===== src/rtl/phy_config_sequencer.sv =====
// PHY configuration sequencer: latches link settings on START, writes the
// control, test-mode and two clock-skew registers over a req/ack register
// port, then periodically reads the status register to report link state.
module phy_config_sequencer #(
  parameter int                ADDR_W      = 9,
  parameter int                DATA_W      = 16,
  parameter logic [ADDR_W-1:0] CTRL_ADDR   = 9'h000,
  parameter logic [ADDR_W-1:0] TEST_ADDR   = 9'h009,
  parameter logic [ADDR_W-1:0] SKEW1_ADDR  = 9'h104,
  parameter logic [ADDR_W-1:0] SKEW2_ADDR  = 9'h105,
  parameter logic [ADDR_W-1:0] STATUS_ADDR = 9'h001,
  parameter int                LINK_BIT    = 2,
  parameter int                POLL_CYCLES = 1000000,
  parameter int                ACK_TIMEOUT = 1024,
  parameter bit                AUTO_START  = 1'b1,
  parameter bit                POLL_EN     = 1'b1
) (
  input  logic              CLK,
  input  logic              RST,
  input  logic              START,
  input  logic [1:0]        SPEED,
  input  logic              DUPLEX,
  input  logic [1:0]        TEST_MODE,
  input  logic              POWER_DOWN,
  input  logic [15:0]       CLK_SKEW1,
  input  logic [15:0]       CLK_SKEW2,
  output logic              REG_REQ,
  output logic              REG_WE,
  output logic [ADDR_W-1:0] REG_ADDR,
  output logic [DATA_W-1:0] REG_WDATA,
  input  logic              REG_ACK,
  input  logic [DATA_W-1:0] REG_RDATA,
  output logic              BUSY,
  output logic              CFG_DONE,
  output logic              ERR,
  output logic [DATA_W-1:0] STATUS,
  output logic              STATUS_VALID,
  output logic              LINK_UP
);

  localparam int PW = $clog2(POLL_CYCLES + 1);
  localparam int TW = $clog2(ACK_TIMEOUT + 1);
  localparam logic [PW-1:0] POLL_LAST = PW'(POLL_CYCLES - 1);
  localparam logic [TW-1:0] TO_LAST   = TW'(ACK_TIMEOUT - 1);

  typedef enum logic [2:0] {
    IDLE, WR_CTRL, WR_TEST, WR_SKEW1, WR_SKEW2, FINISH, POLL_WAIT, RD_STATUS
  } state_t;

  state_t            state_q, state_d;
  logic              req_q, req_d, we_q, we_d;
  logic [ADDR_W-1:0] addr_q, addr_d;
  logic [DATA_W-1:0] wdata_q, wdata_d, status_q, status_d;
  logic              busy_q, busy_d, done_q, done_d, err_q, err_d;
  logic              sv_q, sv_d, link_q, link_d, auto_q, auto_d;
  logic [PW-1:0]     poll_cnt_q, poll_cnt_d;
  logic [TW-1:0]     to_cnt_q, to_cnt_d;
  logic [1:0]        tm_q, tm_d;
  logic [15:0]       sk1_q, sk1_d, sk2_q, sk2_d;
  logic              start_ok;

  function automatic logic [DATA_W-1:0] ctrl_word(input logic [1:0] spd,
                                                  input logic dup, input logic pd);
    logic [DATA_W-1:0] w;
    w     = '0;
    w[13] = spd[0];
    w[6]  = spd[1];
    w[8]  = dup;
    w[11] = pd;
    return w;
  endfunction

  function automatic logic [DATA_W-1:0] test_word(input logic [1:0] tm);
    logic [DATA_W-1:0] w;
    w        = '0;
    w[14:13] = tm;
    return w;
  endfunction

  // Next-state logic: launch, access handshake with timeout, polling timer
  always_comb begin
    state_d    = state_q;
    req_d      = req_q;
    we_d       = we_q;
    addr_d     = addr_q;
    wdata_d    = wdata_q;
    busy_d     = busy_q;
    done_d     = done_q;
    err_d      = err_q;
    status_d   = status_q;
    sv_d       = 1'b0;
    link_d     = link_q;
    poll_cnt_d = poll_cnt_q;
    to_cnt_d   = to_cnt_q;
    auto_d     = 1'b0;
    tm_d       = tm_q;
    sk1_d      = sk1_q;
    sk2_d      = sk2_q;
    start_ok   = (START || auto_q) && (state_q == IDLE || state_q == POLL_WAIT);

    if (start_ok) begin
      // START wins over a simultaneous poll expiry
      tm_d     = TEST_MODE;
      sk1_d    = CLK_SKEW1;
      sk2_d    = CLK_SKEW2;
      busy_d   = 1'b1;
      done_d   = 1'b0;
      err_d    = 1'b0;
      req_d    = 1'b0;
      we_d     = 1'b1;
      addr_d   = CTRL_ADDR;
      wdata_d  = ctrl_word(SPEED, DUPLEX, POWER_DOWN);
      state_d  = WR_CTRL;
    end else begin
      case (state_q)
        POLL_WAIT: begin
          if (poll_cnt_q == POLL_LAST) begin
            state_d    = RD_STATUS;
            we_d       = 1'b0;
            addr_d     = STATUS_ADDR;
            wdata_d    = '0;
            poll_cnt_d = '0;
          end else begin
            poll_cnt_d = poll_cnt_q + PW'(1);
          end
        end
        WR_CTRL, WR_TEST, WR_SKEW1, WR_SKEW2, RD_STATUS: begin
          if (!req_q) begin
            // first cycle in the state: raise the request with fields already stable
            req_d    = 1'b1;
            to_cnt_d = '0;
          end else if (REG_ACK) begin
            req_d = 1'b0;
            case (state_q)
              WR_CTRL: begin
                state_d = WR_TEST;
                addr_d  = TEST_ADDR;
                wdata_d = test_word(tm_q);
              end
              WR_TEST: begin
                state_d = WR_SKEW1;
                addr_d  = SKEW1_ADDR;
                wdata_d = DATA_W'(sk1_q);
              end
              WR_SKEW1: begin
                state_d = WR_SKEW2;
                addr_d  = SKEW2_ADDR;
                wdata_d = DATA_W'(sk2_q);
              end
              WR_SKEW2: state_d = FINISH;
              default: begin
                status_d   = REG_RDATA;
                link_d     = REG_RDATA[LINK_BIT];
                sv_d       = 1'b1;
                poll_cnt_d = '0;
                state_d    = POLL_WAIT;
              end
            endcase
          end else if (to_cnt_q == TO_LAST) begin
            req_d   = 1'b0;
            err_d   = 1'b1;
            busy_d  = 1'b0;
            state_d = IDLE;
          end else begin
            to_cnt_d = to_cnt_q + TW'(1);
          end
        end
        FINISH: begin
          done_d     = 1'b1;
          busy_d     = 1'b0;
          poll_cnt_d = '0;
          state_d    = POLL_EN ? POLL_WAIT : IDLE;
        end
        default: ;
      endcase
    end
  end

  // State and output registers; settings shadows carry no reset
  always_ff @(posedge CLK) begin
    if (RST) begin
      state_q    <= IDLE;
      req_q      <= 1'b0;
      we_q       <= 1'b0;
      addr_q     <= '0;
      wdata_q    <= '0;
      busy_q     <= 1'b0;
      done_q     <= 1'b0;
      err_q      <= 1'b0;
      status_q   <= '0;
      sv_q       <= 1'b0;
      link_q     <= 1'b0;
      poll_cnt_q <= '0;
      to_cnt_q   <= '0;
      auto_q     <= AUTO_START;
    end else begin
      state_q    <= state_d;
      req_q      <= req_d;
      we_q       <= we_d;
      addr_q     <= addr_d;
      wdata_q    <= wdata_d;
      busy_q     <= busy_d;
      done_q     <= done_d;
      err_q      <= err_d;
      status_q   <= status_d;
      sv_q       <= sv_d;
      link_q     <= link_d;
      poll_cnt_q <= poll_cnt_d;
      to_cnt_q   <= to_cnt_d;
      auto_q     <= auto_d;
    end
    tm_q  <= tm_d;
    sk1_q <= sk1_d;
    sk2_q <= sk2_d;
  end

  assign REG_REQ      = req_q;
  assign REG_WE       = we_q;
  assign REG_ADDR     = addr_q;
  assign REG_WDATA    = wdata_q;
  assign BUSY         = busy_q;
  assign CFG_DONE     = done_q;
  assign ERR          = err_q;
  assign STATUS       = status_q;
  assign STATUS_VALID = sv_q;
  assign LINK_UP      = link_q;

endmodule


===== config.mk =====
export PLATFORM = ihp-sg13g2
export DESIGN_NAME = phy_config_sequencer
export DESIGN_NICKNAME = d
export VERILOG_FILES = /design/src/rtl/phy_config_sequencer.sv
export SDC_FILE = /design/constraint.sdc
export NUM_CORES = 1
export LEC_CHECK = 0
export BUFFER_PORTS_ARGS = -buffer_cell sg13g2_buf_4
export CAP_MARGIN = 20
export CORE_MARGIN = 25
export CORE_UTILIZATION = 40
export CTS_CLUSTER_DIAMETER = 100
export DETAILED_ROUTE_END_ITERATION = 16
export PLACE_DENSITY = 0.63
export RECOVER_POWER = 50
export SYNTH_ARGS = -nofsm -noshare
export SYNTH_HDL_FRONTEND = slang
export SYNTH_SLANG_ARGS = --single-unit

===== constraint.sdc =====
create_clock -name CLK -period 1.3 [get_ports CLK]
set_input_delay 0.065 -clock CLK [delete_from_list [all_inputs] [get_ports CLK]]
set_output_delay 0.065 -clock CLK [all_outputs]
set_load 0.005 [all_outputs]

==> results.toml, run 1 <==
[route]
dr.pass1.iters = 4
antenna_left = 0
routed_wl_mm = 22.6
via_count = 5191
routedWlPerCell_um = 23.9
drcViolationCount = 0
wl_metal4_um = 410
viasPerCell = 5.50
wl_metal3_mm = 9.64
wl_metal2_mm = 12.5
first_iter_violations = 286

[worst_setup_path]
max_stage_delay_ns = 0.23
slowest_stage = "nor4_2"
cp_data_required_time_ns = 1.48
path_buf_inv = 3
crit_family = "simple AND/OR/NAND/NOR gates"
path_common_cell = "buf_1"
cp_max_fo = 7
critPathLaunchType = "register"
cp_num_cells = 8
crit_path_cell_trace = "nand2b_1, nor4_2, nand4_1, buf_4, buf_1, buf_1, a221oi_1, nor3_1"
end_kind = "register"
crit_type = "reg -> reg"
rrSetupSlack_ns = 0.02
worst_r2r_path_depth = 8
critPathArrivalTime_ns = 1.46

[clocking]
cts.sinks = 110
clk_latency_ns = 0.30
cts_buffers = 17
path_clk_slew_ns = 0.03
clock_path_buffers = 2
htreeDepth = 4
clockRootBuffer = "buf_8"
tritoncts = "done"

[synth]
synth_area_um2 = 10700
synth_most_common_cell = "dfrbpq_1"
synth_top_area_frac = 0.506
synth-seq-cells = 110
synthTopCellsByCount = "dfrbpq_1 (110), nand2_1 (52), a21oi_1 (48)"
synth_top_flop_cell = "dfrbpq_1"
synth_cell_type_count = 42
yosys-top-cells-area = "dfrbpq_1 (51%), mux2_1 (6.5%), a21oi_1 (4.1%)"
yosysSeqAreaShare = 0.506
yosysTopAreaCell = "dfrbpq_1"
synth_area_per_cell_um2 = 17.8
yosys_warnings = 1
synth_cells = 599

[power_and_ir_drop]
p_per_area_nw_per_um2 = 614
max-vdd-ir-drop_uv = 21200
p_total_mw = 9.20
p_leak_nw = 783

[hold_path]
hold_path_depth = 3
holdCritPathClass = "in -> reg"

[timing]
finalHoldViolCount = 0
fin_crit_ns = 1.28
fin_crit_sh = 0.984
tightestPinTransition_ns = 0.294
drv_fanout = 1
rsz0062_at_grt = "yes"
drv_slew = 0
clock_skew_ns = 0.00396
fmax_mhz = 782
setup_viol = 0
max-slew-margin-rel = 0.883

[finish]
multi_input_area_um2 = 4420
fin_nets = 1002
post-route-util = 0.581
num_antenna_cells = 0
syn2layout_area_growth_pct = 40.8
drive_gt1_frac = 0.142
num-fill-cells = 1347
seq_area_um2 = 5400

[global_route]
grt_pass1_vias = 5543
grt-ovfl-total = 0
grt_pass1_wl_mm = 35.6
antenna_found_initial = 0
grt_max_degree = 17
grt_use_total = 0.0675

[job]
cap_violations = 0

[die]
die_x_um = 213
start_util = 0.412
die_h_um = 213
rows = 42
io_pins = 106
well_tap_count = 0
core_region_area_um2 = 25800
dieArea_um2 = 45500

[placement]
gp_congestion = 0.506
dp_hpwl_mm = 17.7
io_buffer_count = 100

[status]
violations = "max-fanout violations"
outcome = "finished with violations"
-- final timing paths --
| kind | startpoint | endpoint |
|---|---|---|
| worst min-delay path | REG_ACK | state_q[1]$_SDFFE_PP0P_ |
| worst max-delay path | poll_cnt_q[19]$_SDFFE_PP0P_ | REG_WDATA[9]$_SDFFE_PP0P_ |
| worst max register to register | poll_cnt_q[19]$_SDFFE_PP0P_ | REG_WDATA[9]$_SDFFE_PP0P_ |
| worst min register to register | STATUS[13]$_SDFFE_PP0P_ | STATUS[13]$_SDFFE_PP0P_ |
-- placed cells by master (no fill, tap or decap), drive strengths merged, types with 3 or more instances in the layout --
master,count
dfrbpq,110
tielo,5
a21o,7
dlygate4sd2,40
and3,15
xnor2,3
or4,4
tiehi,110
and4,4
and2,16
nand3b,15
dlygate4sd3,53
mux2,38
o21ai,27
a22oi,4
nor2,33
nand3,24
a221oi,22
nand4,21
or3,7
nor4,4
nand2,53
a21oi,50
or2,4
nor2b,12
nor3,33
inv,19
nand2b,9
buf,199
-- final cells by class --
type / count / area share
Clock buffer: 17 / 0.0500
Clock inverter: 2 / 0.000726
Inverter: 17 / 0.00617
Multi-Input combinational cell: 408 / 0.295
Sequential cell: 110 / 0.360
Tie cell: 115 / 0.0556
Timing Repair Buffer: 275 / 0.233
-- timing repair --
| action | in CTS | in global routing |
|---|---|---|
| resized for setup | 1 | 21 |
| endpoints found under the hold margin | 53 | 0 |
| pin swaps | 6 | 30 |
| setup endpoints to repair | 11 | 77 |
| hold buffers | 53 | 0 |
| setup buffers | 3 | 13 |
-- metal layers --
| layer | global-route usage | up-vias | part of all wire |
|---|---|---|---|
| Metal5 | 0 | - | 0 |
| Metal4 | 0.000291 | 0 | 0.018 |
| Metal1 | - | 2786 | - |
| Metal3 | 0.107 | 105 | 0.43 |
| Metal2 | 0.169 | 2300 | 0.55 |
-- cell families after synthesis --
logic type / count (synthesis) / synth area share
other: 2 / 0.00136
XOR/XNOR: 5 / 0.00681
AND/OR/NAND/NOR: 254 / 0.230
multiplexers: 39 / 0.0683
AO/OA/AOI/OAI: 110 / 0.109
flip-flops: 110 / 0.506
buffers and inverters: 79 / 0.0792
-- worst reg2reg max path, stage by stage (launching register included) --
cell and delay, ns:
dfrbpq_2 0.20, nand2b_1 0.08, nor4_2 0.23, nand4_1 0.17, buf_4 0.13, buf_1 0.08, buf_1 0.07, a221oi_1 0.15
nor3_1 0.06
-- stage by stage --
step / cells / hold WS [ns] / TNS (ns) / cell area [um^2] / worst slack, ns
6_report: 944 / 0.0370 / 0 / 15000 / 0.0211
3_3_place_gp: 856 / 0.236 / 0 / 13200 / 0.0372
4_1_cts: 931 / 0.0111 / 0 / 14900 / 0.00501
5_1_grt: 944 / 0.0211 / -0.485 / 15000 / -0.0430
2_1_floorplan: 712 / 0.0972 / 0 / 11500 / 0.0697
3_5_place_dp: 856 / 0.237 / -0.0452 / 13200 / -0.0197
-- registers in the layout (all words and copies together), names as in the netlist, 2 cells and up --
register	flops
REG_WDATA	16
state_q	3
sk2_q	16
STATUS	16
sk1_q	16
REG_ADDR	3
poll_cnt_q	20
to_cnt_q	11
tm_q	2
-- where the power goes --
group,internal [mW],switching [mW]
Combinational,0.739,0.486
Sequential,5.05,0.147
Clock,1.85,0.939
Total,7.63,1.57
(Power assumes the default switching activity.)
==> run 2: changes to the inputs <==
--- a/config.mk
+++ b/config.mk
@@ -5,14 +5,14 @@
 export SDC_FILE = /design/constraint.sdc
 export NUM_CORES = 1
 export LEC_CHECK = 0
-export BUFFER_PORTS_ARGS = -buffer_cell sg13g2_buf_4
+export BUFFER_PORTS_ARGS = -buffer_cell sg13g2_buf_1
 export CAP_MARGIN = 20
 export CORE_MARGIN = 25
 export CORE_UTILIZATION = 40
 export CTS_CLUSTER_DIAMETER = 100
 export DETAILED_ROUTE_END_ITERATION = 16
 export PLACE_DENSITY = 0.63
-export RECOVER_POWER = 50
+export RECOVER_POWER = 25
 export SYNTH_ARGS = -nofsm -noshare
 export SYNTH_HDL_FRONTEND = slang
 export SYNTH_SLANG_ARGS = --single-unit
==> constraint.sdc (replaced) <==
create_clock -name CLK -period 1.3 [get_ports CLK]
set_input_delay 0.195 -clock CLK [delete_from_list [all_inputs] [get_ports CLK]]
set_output_delay 0.195 -clock CLK [all_outputs]
set_load 0.005 [all_outputs]
==> run 2 against run 1 <==
Compared with the run above: the run still ends with max-fanout violations unresolved; sequential power is essentially flat; final area down 11%; worst setup slack gained 0.035 ns; clock skew up 0.0048 ns; count of clock-buffer cells in the layout stayed put; largest cell class unchanged; largest power group unchanged.
==> results.toml, run 2 (synthesis results as in run 1) <==
[status]
outcome = "finished with violations"
violations = "max-fanout violations"

[timing]
setup_viol = 0
max-slew-margin-rel = 0.899
whs_ns = 0.0623
rsz0062_at_grt = "yes"
fin_crit_ns = 1.24
clock_skew_ns = 0.00875
fin_ws_ns = 0.0558
drv_slew = 0
fmax_mhz = 804
setup_tns_ns = 0
drv_fanout = 1
finalHoldViolCount = 0
tightestPinTransition_ns = 0.253
fin_crit_sh = 0.957

[worst_setup_path]
path_common_cell = "buf_2"
critPathArrivalTime_ns = 1.43
crit_family = "simple AND/OR/NAND/NOR gates"
cp_data_required_time_ns = 1.48
cp_max_fo = 5
critPathLaunchType = "register"
slowest_stage = "nor4_2"
max_stage_delay_ns = 0.20
crit_path_cell_trace = "or2_1, nor4_2, nand4_1, buf_2, buf_2, a221oi_1, nor3_1"
end_kind = "register"
path_buf_inv = 2
crit_type = "reg -> reg"

[die]
rows = 42
start_util = 0.412
dieArea_um2 = 45500
die_h_um = 213
die_x_um = 213
well_tap_count = 0
core_region_area_um2 = 25800
io_pins = 106

[clocking]
clockRootBuffer = "buf_8"
clock_path_buffers = 2
htreeDepth = 4
path_clk_slew_ns = 0.03
cts_buffers = 17
cts.sinks = 110
hold_buffers = 0
tritoncts = "done"
clk_latency_ns = 0.30

[finish]
layout_common_cells = "buf_1 (175), tiehi (110), dfrbpq_1 (105), nand2_1 (51), a21oi_1 (48)"
syn2layout_area_growth_pct = 25.2
top_register = "poll_cnt_q"
final_area_um2 = 13300
drive_gt1_frac = 0.0979
post-route-util = 0.516
final_common_cell = "buf_1"
num-fill-cells = 1501
fin_nets = 947
largest_reg_flops = 20
num_antenna_cells = 0
seq_area_um2 = 5400
multi_input_area_um2 = 4430

[hold_path]
holdCritPathClass = "in -> reg"

[route]
dr.pass1.iters = 4
viasPerCell = 5.57
first_iter_violations = 262
via_count = 4948
routed_wl_mm = 21.6
top_layer = "Metal4"
wl_metal3_mm = 9.30
routedWlPerCell_um = 24.3
antenna_left = 0
wl_metal2_mm = 11.9
drcViolationCount = 0
wl_metal4_um = 380

[job]
cap_violations = 0

[power_and_ir_drop]
p_leak_nw = 842
p_per_area_nw_per_um2 = 673
max-vdd-ir-drop_uv = 7590

[placement]
gp_congestion = 0.511
dp_slack_ns = -0.0280
io_buffer_count = 100
dp_hpwl_mm = 17.8
placed_area_um2 = 12400

[global_route]
grt_use_total = 0.0645
grt_max_degree = 17
grt-ovfl-total = 0
antenna_found_initial = 0
grt_pass1_vias = 5122
grt_pass1_wl_mm = 33.6
-- run 2: timing repair --
item                                    CTS  global route
pin swaps                                 2            18
setup buffers                             4             6
endpoints found under the setup margin   21            63
resized for setup                         1            27
-- run 2: tightest hold or removal path, delay by kind of cell --
kind	cells	cell delay [ns]
buffers and inverters	1	0.05
AND/OR/NAND/NOR	1	0.03
AO/OA/AOI/OAI	1	0.05
-- run 2: layout make-up --
cell class | count | area share
clock buffers | 17 | 0.0562
multi-input cells | 408 | 0.332
inverters | 17 | 0.00694
repair buffers | 220 | 0.137
flip-flops and latches | 110 | 0.405
clock inverters | 2 | 0.000816
tie cells | 115 | 0.0626
-- run 2: report_power, final --
part | internal [mW] | switching (mW) | total, mW
clock | 1.85 | 0.940 | 2.79
combinational | 0.538 | 0.464 | 1.00
sequential | 5.05 | 0.146 | 5.19
-- run 2: final timing paths --
kind	cells past startpoint	slack [ns]	end	from
worst max-delay path	7	0.06	REG_WDATA[12]$_SDFFE_PP0P_	poll_cnt_q[12]$_SDFFE_PP0P_
worst min-delay path	3	0.06	STATUS[3]$_SDFFE_PP0P_	REG_RDATA[3]
worst max register to register	7	0.06	REG_WDATA[12]$_SDFFE_PP0P_	poll_cnt_q[12]$_SDFFE_PP0P_
worst min register to register	2	0.29	to_cnt_q[10]$_SDFFE_PP0P_	to_cnt_q[10]$_SDFFE_PP0P_
-- run 2: per-stage QoR --
step           power (mW)  std cells
2_1_floorplan        5.88        712
3_3_place_gp         6.20        860
3_5_place_dp         6.23        860
4_1_cts              9.06        883
5_1_grt              9.31        889
6_report             8.98        889
-- run 2: routing by layer --
layer	vias to the layer above	global-route usage
Metal1	2676	-
Metal2	2204	0.161
Metal3	68	0.102
Metal4	0	0.000969
Metal5	-	0
==> run 3: changes to the inputs <==
--- a/config.mk
+++ b/config.mk
@@ -6,9 +6,10 @@
 export NUM_CORES = 1
 export LEC_CHECK = 0
 export BUFFER_PORTS_ARGS = -buffer_cell sg13g2_buf_1
-export CAP_MARGIN = 20
+export CAP_MARGIN = 25
 export CORE_MARGIN = 25
 export CORE_UTILIZATION = 40
+export CTS_BUF_LIST = sg13g2_buf_8
 export CTS_CLUSTER_DIAMETER = 100
 export DETAILED_ROUTE_END_ITERATION = 16
 export PLACE_DENSITY = 0.63
==> run 3 against run 2 <==
Compared with the run above: highest routed layer unchanged; clock power shrank 37%; final cell count increased by 0.67%; the run still ends with max-fanout violations unresolved; via count up 0.95%; final area decreased by 1.9%; count of clock-buffer cells in the layout stayed put.
==> results.toml, run 3 (synthesis results as in run 1) <==
[status]
outcome = "finished with violations"
violations = "max-fanout violations"

[global_route]
antenna_found_initial = 0
grt_pass1_wl_mm = 33.6
grt-ovfl-total = 0
grt_use_total = 0.0643
grt_max_degree = 17
grt_pass1_vias = 5115

[finish]
largest_reg_flops = 20
post-route-util = 0.507
seq_area_um2 = 5400
num-fill-cells = 1529
layout_common_cells = "buf_1 (183), tiehi (110), dfrbpq_1 (106), nand2_1 (51), a21oi_1 (47)"
syn2layout_area_growth_pct = 22.9
drive_gt1_frac = 0.0972
fin_nets = 953
num_antenna_cells = 0
top_register = "poll_cnt_q"
final_common_cell = "buf_1"
multi_input_area_um2 = 4450

[timing]
finalHoldViolCount = 0
drv_fanout = 1
setup_tns_ns = 0
fin_crit_ns = 1.28
setup_viol = 0
fin_crit_sh = 0.981
rsz0062_at_grt = "yes"
tightestPinTransition_ns = 0.251
fin_ws_ns = 0.0245
fmax_mhz = 784
drv_slew = 0
clock_skew_ns = 0.00560
max-slew-margin-rel = 0.900

[clocking]
clk_latency_ns = 0.24
cts_buffers = 17
clock_path_buffers = 2
htreeDepth = 4
path_clk_slew_ns = 0.04
cts.sinks = 110
clockRootBuffer = "buf_8"
hold_buffers = 0
tritoncts = "done"

[die]
start_util = 0.412
dieArea_um2 = 45500
die_h_um = 213
core_region_area_um2 = 25800
well_tap_count = 0
rows = 42
die_x_um = 213
io_pins = 106

[power_and_ir_drop]
p_leak_nw = 847
sw_frac_of_total = 0.177
max-vdd-ir-drop_uv = 6020
p_switching_mw = 1.41
p_total_mw = 7.95
p_per_area_nw_per_um2 = 607
combinationalPowerShare = 0.127
pwr-share-clk = 0.220
intPower_mw = 6.54
power_frac_seq = 0.653

[worst_setup_path]
critPathLaunchType = "register"
reg2reg_from = "poll_cnt_q[12]$_SDFFE_PP0P_"
timing.rr.end = "REG_WDATA[7]$_SDFFE_PP0P_"
rrSetupSlack_ns = 0.02
cp_data_required_time_ns = 1.41
worst_r2r_path_depth = 7
critPathArrivalTime_ns = 1.39
cp_max_fo = 8
crit_type = "reg -> reg"
end_kind = "register"

[placement]
io_buffer_count = 100
gp_congestion = 0.511
dp_slack_ns = -0.0280
dp_hpwl_mm = 17.8

[route]
routedWlPerCell_um = 24.5
dr.pass1.iters = 4
first_iter_violations = 258
antenna_left = 0
via_count = 4995
viasPerCell = 5.58
routed_wl_mm = 21.9
drcViolationCount = 0

[hold_path]
hold_path_depth = 3
holdCritPathClass = "in -> reg"
hold_end = "STATUS[3]$_SDFFE_PP0P_"
min-delay-start = "REG_RDATA[3]"

[job]
cap_violations = 0
-- run 3: cell count changes in the layout (fill, tap and decap cells not counted), moves of 2 or more --
cell    delta
buf_16    -16
nor3_1     -2
buf_1      +8
nor3_2     +2
buf_8     +19
buf_2      -4
-- run 3: critical path: stages (launching register included) --
cell	delay, ns
dfrbpq_2	0.19
or2_1	0.14
nor4_2	0.20
nand4_1	0.12
buf_2	0.13
buf_8	0.09
a221oi_1	0.19
nor3_1	0.08
-- run 3: power by group through the flow --
stage	sequential (mW)	combinational, mW	clock [mW]
floorplan	5.17	0.712	0
global placement	5.23	0.970	0
finish	5.19	1.01	1.75
detailed placement	5.24	0.989	0
global route	5.22	1.10	1.92
CTS	5.19	1.00	1.81
-- run 3: timing repair --
action	CTS	global route
resized for setup	1	31
setup endpoints to repair	21	67
endpoints found under the hold margin	0	0
setup buffers	4	12
pin swaps	2	29
-- run 3: routing by layer --
metal   wire (um)  global-route usage  vias up
Metal1          -                   -     2686
Metal2      12200               0.160     2237
Metal3       9340               0.102       72
Metal4        360            0.000969        0
Metal5          0                   0        -
-- run 3: area by class of cell --
type                       count  share of cell area
multi-input combinational    408               0.340
clock inverter                 2            0.000832
clock buffer                  17              0.0306
timing repair buffer         226               0.146
sequential                   110               0.412
inverter                      17             0.00707
tie                          115              0.0638
-- run 3: worst max path at each step --
stage                                start                         end  slack (ns)  depth (start not counted)
5_1_grt         poll_cnt_q[4]$_SDFFE_PP0P_   REG_WDATA[7]$_SDFFE_PP0P_       -0.09                          8
2_1_floorplan  poll_cnt_q[13]$_SDFFE_PP0P_  REG_WDATA[11]$_SDFFE_PP0P_        0.07                          8
3_5_place_dp   poll_cnt_q[12]$_SDFFE_PP0P_   REG_WDATA[7]$_SDFFE_PP0P_       -0.03                          6
6_report       poll_cnt_q[12]$_SDFFE_PP0P_   REG_WDATA[7]$_SDFFE_PP0P_        0.02                          7
3_3_place_gp                       REG_ACK   REG_WDATA[1]$_SDFFE_PP0P_        0.03                          6
4_1_cts        poll_cnt_q[12]$_SDFFE_PP0P_   REG_WDATA[3]$_SDFFE_PP0P_      0.0007                          6
-- run 3: per-stage QoR --
stage | cell area (um^2) | hold WS (ns) | instances
5_1_grt | 13100 | 0.104 | 895
6_report | 13100 | 0.127 | 895
3_5_place_dp | 12400 | 0.279 | 860
3_3_place_gp | 12400 | 0.276 | 860
2_1_floorplan | 11500 | 0.227 | 712
4_1_cts | 12900 | 0.107 | 883
